### config.mk
export PLATFORM = asap7
export DESIGN_NAME = serial_addsub_ctrl
export DESIGN_NICKNAME = d
export VERILOG_FILES = /design/src/rtl/serial_addsub_ctrl_pkg.sv /design/src/rtl/serial_addsub_ctrl_full_adder.sv /design/src/rtl/serial_addsub_ctrl.sv
export SDC_FILE = /design/constraint.sdc
export NUM_CORES = 1
export LEC_CHECK = 0
export ABC_AREA = 1
export BUFFER_PORTS_ARGS = -buffer_cell BUFx4_ASAP7_75t_R
export CAP_MARGIN = 20
export CORE_ASPECT_RATIO = 0.7
export CORE_MARGIN = 1
export CORE_UTILIZATION = 58
export CORNER = TC
export CTS_CLUSTER_SIZE = 25
export DETAILED_ROUTE_END_ITERATION = 16
export GPL_TIMING_DRIVEN = 0
export PLACE_DENSITY = 0.82
export SLEW_MARGIN = 30
export SYNTH_ARGS = -nofsm -noshare
export SYNTH_HDL_FRONTEND = slang
export SYNTH_SLANG_ARGS = --single-unit
export TNS_END_PERCENT = 5
### constraint.sdc
# times in ps, capacitances in fF
create_clock -name clk -period 465 [get_ports clk]
set_clock_uncertainty 20 [all_clocks]
set_input_delay 93 -clock clk [delete_from_list [all_inputs] [get_ports clk]]
set_output_delay 93 -clock clk [all_outputs]
set_load 0.5 [all_outputs]
### src/rtl/serial_addsub_ctrl_pkg.sv
// Shared types and constants for the bit-serial add/subtract controller.
// The state encoding is also what the controller drives on its dbg_state port.
package addsub_pkg;

  typedef enum logic [1:0] {
    IDLE = 2'd0,
    RUN  = 2'd1,
    DONE = 2'd2
  } state_e;

  localparam logic OP_ADD = 1'b0;
  localparam logic OP_SUB = 1'b1;

  localparam int unsigned DEFAULT_WIDTH = 8;

  // Bit-counter width for a WIDTH-bit operation (never narrower than one bit).
  function automatic int unsigned cnt_width(input int unsigned w);
    return (w < 2) ? 1 : $clog2(w);
  endfunction

endpackage

### src/rtl/serial_addsub_ctrl_full_adder.sv
// Single-bit full-adder slice shared across all bit positions by the controller.
module full_adder (
  input  logic a,
  input  logic b,
  input  logic cin,
  output logic sum,
  output logic cout
);

  assign sum  = a ^ b ^ cin;
  assign cout = (a & b) | (a & cin) | (b & cin);

endmodule

### src/rtl/serial_addsub_ctrl.sv
// Bit-serial adder/subtractor: one full-adder slice walked LSB-first over WIDTH cycles.
// Handshakes: a transfer happens on a rising edge where valid && ready are both high.
module serial_addsub_ctrl
  import addsub_pkg::*;
#(
  parameter int unsigned WIDTH = DEFAULT_WIDTH
) (
  input  logic             clk,
  input  logic             rst_n,
  input  logic             in_valid,
  output logic             in_ready,
  input  logic [WIDTH-1:0] a,
  input  logic [WIDTH-1:0] b,
  input  logic             op,
  output logic             out_valid,
  input  logic             out_ready,
  output logic [WIDTH-1:0] result,
  output logic             carry_out,
  output logic             overflow,
  output logic             busy,
  output logic [1:0]       dbg_state
);

  localparam int unsigned CW = cnt_width(WIDTH);
  localparam logic [CW-1:0] LAST_BIT = CW'(WIDTH - 1);

  state_e           state_q,     state_d;
  logic [CW-1:0]    cnt_q,       cnt_d;
  logic [WIDTH-1:0] a_q,         a_d;
  logic [WIDTH-1:0] b_q,         b_d;
  logic             carry_q,     carry_d;
  logic [WIDTH-1:0] sum_q,       sum_d;
  logic [WIDTH-1:0] result_q,    result_d;
  logic             carry_out_q, carry_out_d;
  logic             overflow_q,  overflow_d;

  logic fa_sum;
  logic fa_cout;
  logic accept;

  full_adder u_slice (
    .a    (a_q[cnt_q]),
    .b    (b_q[cnt_q]),
    .cin  (carry_q),
    .sum  (fa_sum),
    .cout (fa_cout)
  );

  always_ff @(posedge clk or negedge rst_n) begin
    if (!rst_n) begin
      state_q     <= IDLE;
      cnt_q       <= '0;
      a_q         <= '0;
      b_q         <= '0;
      carry_q     <= 1'b0;
      sum_q       <= '0;
      result_q    <= '0;
      carry_out_q <= 1'b0;
      overflow_q  <= 1'b0;
    end else begin
      state_q     <= state_d;
      cnt_q       <= cnt_d;
      a_q         <= a_d;
      b_q         <= b_d;
      carry_q     <= carry_d;
      sum_q       <= sum_d;
      result_q    <= result_d;
      carry_out_q <= carry_out_d;
      overflow_q  <= overflow_d;
    end
  end

  always_comb begin
    state_d     = state_q;
    cnt_d       = cnt_q;
    a_d         = a_q;
    b_d         = b_q;
    carry_d     = carry_q;
    sum_d       = sum_q;
    result_d    = result_q;
    carry_out_d = carry_out_q;
    overflow_d  = overflow_q;
    in_ready    = 1'b0;
    out_valid   = 1'b0;
    busy        = 1'b0;
    accept      = 1'b0;

    case (state_q)
      IDLE: begin
        in_ready = 1'b1;
        accept   = in_valid;
      end
      RUN: begin
        busy         = 1'b1;
        sum_d[cnt_q] = fa_sum;
        carry_d      = fa_cout;
        if (cnt_q == LAST_BIT) begin
          // Last slice: its carry-in vs carry-out gives signed overflow.
          state_d               = DONE;
          result_d              = sum_q;
          result_d[WIDTH-1]     = fa_sum;
          carry_out_d           = fa_cout;
          overflow_d            = carry_q ^ fa_cout;
        end else begin
          cnt_d = cnt_q + CW'(1);
        end
      end
      DONE: begin
        out_valid = 1'b1;
        in_ready  = out_ready;
        if (out_ready) begin
          if (in_valid) accept  = 1'b1;
          else          state_d = IDLE;
        end
      end
      default: state_d = IDLE;
    endcase

    // Subtraction runs as A + ~B + 1: invert B and preload the carry.
    if (accept) begin
      state_d = RUN;
      cnt_d   = '0;
      a_d     = a;
      b_d     = (op == OP_SUB) ? ~b : b;
      carry_d = op;
      sum_d   = '0;
    end
  end

  assign result    = result_q;
  assign carry_out = carry_out_q;
  assign overflow  = overflow_q;
  assign dbg_state = state_q;

endmodule

==> run_results.csv, run 1 <==
group,metric,value,unit
floorplanning,core_area,56.7,µm²
synthesis,synth.top_cell.area_share,43.1,%
floorplanning,die_area,94.4,µm²
clock_tree,clock_path_buffers,2,
flow_run,cap_violations,0,
cells_and_area,nets,334,
critical_path,critPathMaxFanout,10,
floorplanning,start_util,60.5,%
cells_and_area,layout-drive-gt1-share,28.6,%
synthesis,post_synth_num_cell_types,27,
synthesis,synth.most_common_cell,"DFFASRHQNx1",
hold_path,hold_path_class,"in2async",
clock_tree,ctsResizeCount,0,
floorplanning,ios,36,
synthesis,syn-cell-area,34.3,µm²
sta,setup_violations,0,
synthesis,ys.flop_type,"DFFASRHQNx1",
grt,grt_max_degree,40,
clock_tree,cts_tree,"built",
synthesis,avgSynthCellArea,0.147,µm²
clock_tree,cts_buffers,5,
synthesis,netlist_instances,233,
clock_tree,root_buffer,"BUFx2",
route,wl_m3,260,µm
sta,slew_headroom,65.0,%
cells_and_area,finish.utilization,72.7,%
route,wire_per_inst,1.55,µm
place,port_buffers,34,
synthesis,ys_seq_elements,39,
clock_tree,htree_num_levels,2,
clock_tree,path_clk_slew,34,ps
clock_tree,cts_setup_buffers,0,
synthesis,yosysWarnings,1,
route,drc_errors,0,
pwr,p_leak,28.4,nW
grt,grt_pass1_wl,986,µm
sta,maxClockFrequency,2.33,GHz
grt,overflow,0,
place,dp_hpwl,440,µm
sta,final_max_slew_viol_count,0,
grt,grt_usage,8.26,%
cells_and_area,syn_to_final_growth,20.2,%
route,dr.first_iter.drc_count,37,
pwr,powerDensity,15000,mW/mm²
critical_path,cp-end-kind,"flip-flop",
sta,rsz0062_at_grt,"no",
grt,grt_pass1_vias,2175,
route,wl_m2,210,µm
floorplanning,die_w,11.2,µm
sta,tns,0,ps
sta,min_period_over_period,92.4,%
route,vias,2178,
floorplanning,row_count,23,
status,outcome,"finished clean",
sta,finalHoldViolCount,0,
route,viasPerCell,6.10,
cells_and_area,diodes,0,
clock_tree,clkLatencyLatePin,53,ps
critical_path,worstSetupStartpointType,"flip-flop",
synthesis,synth_top_area_cell,"DFFASRHQNx1",
route,wl,555,µm
route,detail_route.first_pass.iterations,2,
synthesis,ys_seq_area_share,43.1,%
synthesis,synthArstFlopShare,100,%
clock_tree,clock_sinks,39,
synthesis,synth_area_leaders,"DFFASRHQNx1, OAI21x1, NOR2x1",
route,wl_m4,57,µm
critical_path,critical_path_class,"reg2reg",
floorplanning,die_y,8.43,µm
pwr,peakVddDrop,6360,µV
synthesis,synthTopCellsByCount,"DFFASRHQNx1, OAI21x1, NOR2x1",
sta,min_period,430,ps
route,ant_nets,0,
critical_path,worstPathRequired,481,ps
critical_path,crit_arrival,446,ps
place,gp_congestion,0.531,
sta,tightestPinTransition,112,ps
clock_tree,hold_buffers,0,
[layout by cell type, fill, tap and decap left out, types with 2 or more instances in the layout]
| master | synthesis | final |
|---|---|---|
| OR2x2 | 7 | 7 |
| NOR2x2 | 5 | 5 |
| NOR3x1 | 5 | 5 |
| AO21x1 | 19 | 19 |
| AND2x2 | 7 | 7 |
| TIEHIx1 | 1 | 39 |
| DFFASRHQNx1 | 39 | 39 |
| AOI21x1 | 7 | 7 |
| BUFx12f | 3 | 3 |
| INVx1 | 26 | 26 |
| NAND2x1 | 18 | 18 |
| XOR2x2 | 8 | 8 |
| NOR2x1 | 28 | 28 |
| OAI21x1 | 36 | 36 |
| BUFx4 | 0 | 34 |
| BUFx2 | 1 | 7 |
| BUFx6f | 6 | 6 |
| BUFx3 | 3 | 3 |
| NAND3x1 | 2 | 2 |
| INVx4 | 2 | 2 |
| INVx2 | 3 | 3 |
[where the power goes]
part	total (W)	switching [W]	internal (W)
Clock	0.0000433	0.0000302	0.0000131
Combinational	0.000385	0.000219	0.000166
Sequential	0.000188	0.0000311	0.000157
[worst paths after layout]
check                                startpoint                    end  slack, ps  cells after the start
min in group clk           sum_q[3]$_DFFE_PN0P_  result[3]$_DFFE_PN0P_         33                      1
setup / recovery           cnt_q[0]$_DFFE_PN0P_   sum_q[0]$_DFFE_PN0P_         35                     10
hold reg to reg            sum_q[3]$_DFFE_PN0P_  result[3]$_DFFE_PN0P_         33                      1
hold / removal                            rst_n  result[1]$_DFFE_PN0P_         31                      1
setup reg to reg           cnt_q[0]$_DFFE_PN0P_   sum_q[0]$_DFFE_PN0P_         35                     10
max in group asynchronous                 rst_n   cnt_q[2]$_DFFE_PN0P_        365                      1
[cells by family after synthesis]
group | after synthesis | synth area share (%)
compound gates | 63 | 19.8
fa+ha+maj | 1 | 0.595
simple gates | 74 | 21.4
flops | 39 | 43.1
xor+xnor | 9 | 4.21
other cells | 1 | 0.128
buf+inv | 46 | 10.7
[sequential cells by signal (all words and copies together), names as in the netlist]
name	flops
a_q	8
b_q	8
result	8
sum_q	7
cnt_q	3
dbg_state	2
carry_out	1
carry_q	1
overflow	1
[per-stage QoR]
| stage | hold WS (ps) | instance area [µm²] | setup slack (ps) | instances | total power [W] |
|---|---|---|---|---|---|
| floorplan | 34.0 | 36.0 | 86.7 | 271 | 0.000512 |
| global placement | 35.6 | 40.8 | 43.1 | 351 | 0.000573 |
| detailed placement | 36.3 | 40.8 | 39.3 | 351 | 0.000579 |
| CTS | 32.7 | 41.2 | 33.4 | 357 | 0.000620 |
| global route | 30.4 | 41.2 | 15.8 | 357 | 0.000644 |
| finish | 30.6 | 41.2 | 35.3 | 357 | 0.000617 |
[worst max-delay path: stages (launching register included)]
cell and delay [ps]:
DFFASRHQNx1 65, BUFx6f 26, BUFx3 31, NAND2x1 21
AOI21x1 14, OAI21x1 15, NAND2x1 15, FAx1 93
INVx1 64, NOR3x1 30, NOR2x1 14
[area by class of cell]
type / count / area [µm²]
tie: 39 / 1.71
clock buffer: 6 / 0.437
fill: 315 / 15.5
timing repair buffer: 34 / 3.47
sequential: 39 / 14.8
buffer: 14 / 2.11
inverter: 32 / 1.56
multi-input combinational: 147 / 15.8
tap: 46 / 1.34
[layer usage]
layer / share of wire (%) / global-route usage [%]
M2: 38 / 18.9
M3: 47 / 16.0
M4: 10 / 2.59
M5: 4.9 / 3.08
M6: 0 / 0
M7: 0 / 0
Power figures use the tool's default switching activity.
==> run 2: changes to the inputs <==
CORE_ASPECT_RATIO = default   (was 0.7)
clock period = 460 ps   (was 465 ps; I/O delays follow)
==> run 2 against run 1 <==
First-iteration DRC count is 92% lower. Sequential power about the same. Non-clock buffer count did not move. Worst hold slack got worse by 1.4 ps. Via count shrank 4.4%. Wire length fell by 10%. Total power grew 2.8%. Final cell count rose by 3.4%. Worst setup slack got worse by 6.4 ps. Fmax decreased by 0.33%. Global-route usage decreased by 0.75 points.
==> run_results.csv, run 2 (synthesis results as in run 1) <==
group,metric,value,unit
status,outcome,"finished clean",
clock_tree,hold_buffers,0,
cells_and_area,register_area,14.8,µm²
critical_path,critPathBufInv,3,
place,gp_congestion,0.508,
sta,maxClockFrequency,2.32,GHz
floorplanning,die_y,9.69,µm
grt,grt_pass1_vias,2095,
floorplanning,die_area,93.9,µm²
critical_path,reg2reg_slack,29,ps
floorplanning,die_w,9.69,µm
clock_tree,clock_sinks,39,
sta,min_period,431,ps
sta,rsz0062_at_grt,"no",
pwr,p_leak,28.9,nW
floorplanning,start_util,59.6,%
sta,timing.final.ws_setup,28.9,ps
route,wl_m3,264,µm
cells_and_area,final_cells,369,
route,detail_route.first_pass.iterations,2,
sta,tns,0,ps
cells_and_area,final_cell_mix,"DFFASRHQNx1, TIEHIx1, OAI21x1",
route,wl_m2,175,µm
flow_run,cap_violations,0,
place,pre_cts_ws,33.1,ps
pwr,power,0.000634,W
critical_path,crit_path_end,"sum_q[2]$_DFFE_PN0P_",
cells_and_area,layout-drive-gt1-share,29.1,%
sta,tightestPinTransition,113,ps
cells_and_area,multi_input_area,15.8,µm²
hold_path,hold_path_class,"in2async",
floorplanning,row_count,28,
cells_and_area,syn_to_final_growth,22.0,%
clock_tree,cts_tree,"built",
sta,slew_headroom,64.6,%
critical_path,crit_arrival,447,ps
route,wl_m4,37,µm
clock_tree,htree_num_levels,2,
sta,min_period_over_period,93.7,%
grt,overflow,0,
grt,grt_pass1_wl,878,µm
critical_path,startpoint,"cnt_q[0]$_DFFE_PN0P_",
place,dp_hpwl,396,µm
clock_tree,clock_path_buffers,2,
route,viasPerCell,5.64,
cells_and_area,diodes,0,
critical_path,critPathMaxStageDelay,96,ps
route,drc_errors,0,
floorplanning,ios,36,
route,vias,2082,
critical_path,r2r_end,"sum_q[2]$_DFFE_PN0P_",
pwr,peakVddDrop,3460,µV
route,wire_per_inst,1.35,µm
clock_tree,ctsResizeCount,0,
critical_path,cpMostUsedCell,"BUFx6f",
critical_path,r2r_cells,10,
clock_tree,cts_buffers,5,
grt,grt_max_degree,40,
critical_path,critPathMaxFanout,10,
cells_and_area,fillers,320,
clock_tree,root_buffer,"BUFx2",
clock_tree,cts_setup_buffers,0,
route,dr.first_iter.drc_count,3,
critical_path,critical_path_class,"reg2reg",
critical_path,r2r-start,"cnt_q[0]$_DFFE_PN0P_",
critical_path,cp.depth,10,
grt,grt_usage,7.51,%
route,wl,498,µm
place,dp.cells,361,
sta,finalHoldViolCount,0,
critical_path,crit_family,"buffers and inverters",
critical_path,worstPathRequired,476,ps
place,port_buffers,34,
sta,final_max_slew_viol_count,0,
floorplanning,core_area,57.6,µm²
critical_path,crit_path_top_delay_cell,"FAx1",
pwr,powerDensity,15200,mW/mm²
critical_path,cp_cell_sequence,"BUFx6f -> BUFx6f -> OR2x2 -> AOI21x1 -> OAI21x1 -> NAND2x1 -> FAx1 -> INVx1 -> NOR3x1 -> NOR2x1",
critical_path,worstSetupStartpointType,"flip-flop",
clock_tree,path_clk_slew,35,ps
route,ant_nets,0,
critical_path,cp-end-kind,"flip-flop",
clock_tree,clkLatencyLatePin,53,ps
sta,setup_violations,0,
cells_and_area,nets,334,
==> run 2: cell type report <==
class / instances / area share, %
buffer: 14 / 5.05
clock buffer: 8 / 1.88
inverter: 32 / 3.73
multi-input combinational: 147 / 37.7
sequential: 39 / 35.3
tap: 56 / 3.90
tie: 39 / 4.08
timing repair buffer: 34 / 8.29
==> run 2: worst min path at each step <==
stage	start	endpoint	slack, ps	cells past startpoint
after floorplan	sum_q[1]$_DFFE_PN0P_	result[1]$_DFFE_PN0P_	34	1
after global placement	sum_q[3]$_DFFE_PN0P_	result[3]$_DFFE_PN0P_	35	1
after detailed placement	sum_q[6]$_DFFE_PN0P_	result[6]$_DFFE_PN0P_	36	1
after CTS	rst_n	b_q[0]$_DFFE_PN0P_	30	1
after global routing	rst_n	b_q[2]$_DFFE_PN0P_	28	1
final	rst_n	b_q[0]$_DFFE_PN0P_	29	1
==> run 2: worst register-to-register path, delay by kind of cell (launching register included) <==
kind | cells | stage delay [ps]
simple gates | 4 | 92
buf+inv | 3 | 115
compound gates | 2 | 24
flops | 1 | 67
fa+ha+maj | 1 | 97
==> run 2: routing by layer <==
layer,global-route usage [%],share of wire (%),up-vias
M7,0,0,-
M6,0,0,0
M5,2.49,4.2,0
M4,3.11,7.4,24
M3,16.7,53,71
M2,14.1,35,1145
M1,-,-,842
==> run 2: through the flow <==
step / util (%) / area [µm²] / hold WS [ps]
after floorplan: - / 36.0 / 34.0
after global placement: 71.3 / 41.1 / 35.4
after detailed placement: 71.3 / 41.1 / 36.5
after CTS: 72.7 / 41.8 / 30.0
after global routing: 72.7 / 41.8 / 28.4
final: 72.7 / 41.8 / 29.2
==> run 2: report_power, final <==
group	total [W]	internal, W	switching [W]
Combinational	0.000385	0.000168	0.000217
Clock	0.0000594	0.0000277	0.0000317
Sequential	0.000190	0.000159	0.0000310
Total	0.000634	0.000354	0.000280
==> run 3: changes to the inputs <==
CORE_UTILIZATION = 62   (was 58)
PLACE_DENSITY = 0.86   (was 0.82)
clock period = 538 ps   (was 460 ps; I/O delays follow)
==> run 3 against run 2 <==
Register-to-register slack better by 75 ps. Non-clock buffer count is the same. Cell area hardly changed. Total power fell by 14%. Critical path depth did not move. Global-route usage grew 0.39 points. Combinational power is 14% lower. Critical endpoint is now sum_q[0]$_DFFE_PN0P_.
==> run_results.csv, run 3 (synthesis results as in run 1) <==
group,metric,value,unit
critical_path,critPathBufInv,3,
grt,grt_pass1_vias,2051,
critical_path,cpMostUsedCell,"BUFx6f",
pwr,power,0.000547,W
cells_and_area,syn_to_final_growth,21.9,%
floorplanning,die_y,9.44,µm
route,vias,2095,
critical_path,r2r_cells,10,
critical_path,cp.depth,10,
critical_path,crit_path_top_delay_cell,"FAx1",
critical_path,cp-end-kind,"flip-flop",
critical_path,worstPathRequired,556,ps
hold_path,hold_depth,1,
critical_path,crit_arrival,452,ps
place,port_buffers,34,
clock_tree,path_clk_slew,40,ps
sta,min_period,434,ps
critical_path,reg2reg_slack,104,ps
clock_tree,cts_tree,"built",
sta,timing.final.ws_setup,104,ps
cells_and_area,finish.utilization,77.5,%
clock_tree,clock_path_buffers,2,
floorplanning,die_w,9.44,µm
place,dp.cells,359,
cells_and_area,final_cell_mix,"DFFASRHQNx1, TIEHIx1, OAI21x1",
grt,overflow,0,
pwr,p_leak,29.0,nW
flow_run,cap_violations,0,
critical_path,startpoint,"cnt_q[0]$_DFFE_PN0P_",
sta,slew_headroom,64.4,%
sta,maxClockFrequency,2.30,GHz
sta,finalHoldViolCount,0,
grt,grt_max_degree,40,
route,dr.first_iter.drc_count,31,
hold_path,holdCritStartpoint,"sum_q[4]$_DFFE_PN0P_",
floorplanning,row_count,27,
clock_tree,clock_sinks,39,
cells_and_area,layout-drive-gt1-share,29.1,%
critical_path,critPathMaxStageDelay,97,ps
critical_path,r2r_end,"sum_q[0]$_DFFE_PN0P_",
hold_path,hold_path_class,"reg2reg",
route,wl,515,µm
critical_path,crit_family,"buffers and inverters",
place,gp_congestion,0.505,
critical_path,worstSetupStartpointType,"flip-flop",
route,drc_errors,0,
floorplanning,start_util,63.6,%
clock_tree,cts_setup_buffers,0,
sta,rsz0062_at_grt,"no",
critical_path,critPathMaxFanout,10,
place,pre_cts_ws,110,ps
sta,tns,0,ps
pwr,powerDensity,13100,mW/mm²
cells_and_area,nets,334,
route,wire_per_inst,1.40,µm
clock_tree,ctsResizeCount,0,
sta,min_period_over_period,80.7,%
route,viasPerCell,5.71,
route,ant_nets,0,
sta,setup_violations,0,
critical_path,r2r-start,"cnt_q[0]$_DFFE_PN0P_",
route,detail_route.first_pass.iterations,3,
cells_and_area,final_cells,367,
floorplanning,core_area,53.9,µm²
grt,grt_usage,7.90,%
critical_path,cp_cell_sequence,"BUFx6f -> BUFx6f -> OR2x2 -> AOI21x1 -> OAI21x1 -> NAND2x1 -> FAx1 -> INVx1 -> NOR3x1 -> NOR2x1",
cells_and_area,fillers,287,
cells_and_area,diodes,0,
status,outcome,"finished clean",
floorplanning,die_area,89.1,µm²
floorplanning,ios,36,
pwr,peakVddDrop,3110,µV
critical_path,critical_path_class,"reg2reg",
clock_tree,cts_buffers,5,
clock_tree,root_buffer,"BUFx2",
place,dp_hpwl,400,µm
clock_tree,hold_buffers,0,
clock_tree,clkLatencyLatePin,54,ps
critical_path,crit_path_end,"sum_q[0]$_DFFE_PN0P_",
sta,tightestPinTransition,114,ps
sta,final_max_slew_viol_count,0,
clock_tree,htree_num_levels,2,
grt,grt_pass1_wl,898,µm
-- run 3: cell count changes in the layout (fill, tap and decap cells not counted), sizes merged --
cell and change:
INV +1, BUF -1
-- run 3: metrics by stage --
stage / cell area [µm²] / hold WS (ps)
after floorplan: 36.0 / 34.0
after global placement: 41.0 / 35.4
after detailed placement: 41.0 / 36.2
after CTS: 41.8 / 33.4
after global routing: 41.8 / 35.2
final: 41.8 / 32.2
-- run 3: worst min path at each step --
stage / to / slack, ps
after CTS: result[3]$_DFFE_PN0P_ / 33
after floorplan: result[1]$_DFFE_PN0P_ / 34
after global routing: result[3]$_DFFE_PN0P_ / 35
final: result[4]$_DFFE_PN0P_ / 32
after global placement: result[3]$_DFFE_PN0P_ / 35
after detailed placement: result[3]$_DFFE_PN0P_ / 36
-- run 3: power breakdown --
group          internal, W   total, W  switching [W]
combinational     0.000143   0.000331       0.000187
sequential        0.000136   0.000163      0.0000272
clock            0.0000242  0.0000530      0.0000288
-- run 3: area by class of cell --
class                      instances  area [µm²]  share of cell area [%]
multi-input combinational        147        15.8                    37.8
sequential                        39        14.8                    35.4
clock inverter                     1      0.0729                   0.174
timing repair buffer              34        3.47                    8.30
buffer                            14        2.11                    5.06
tie                               39        1.71                    4.08
inverter                          32        1.56                    3.73
clock buffer                       7       0.744                    1.78
tap                               54        1.57                    3.77
-- run 3: layer usage --
metal	vias up	global-route usage (%)	wire (µm)
M6	0	0	0
M4	18	3.24	41
M5	0	2.13	15
M3	88	16.9	276
M2	1147	16.1	181
M1	842	-	-
M7	-	0	0
-- run 3: worst reg2reg max path, delay by kind of cell, from the launching register on --
kind | cells | stage delay [ps]
flops | 1 | 67
simple gates | 4 | 92
compound gates | 2 | 25
buf+inv | 3 | 118
fa+ha+maj | 1 | 97
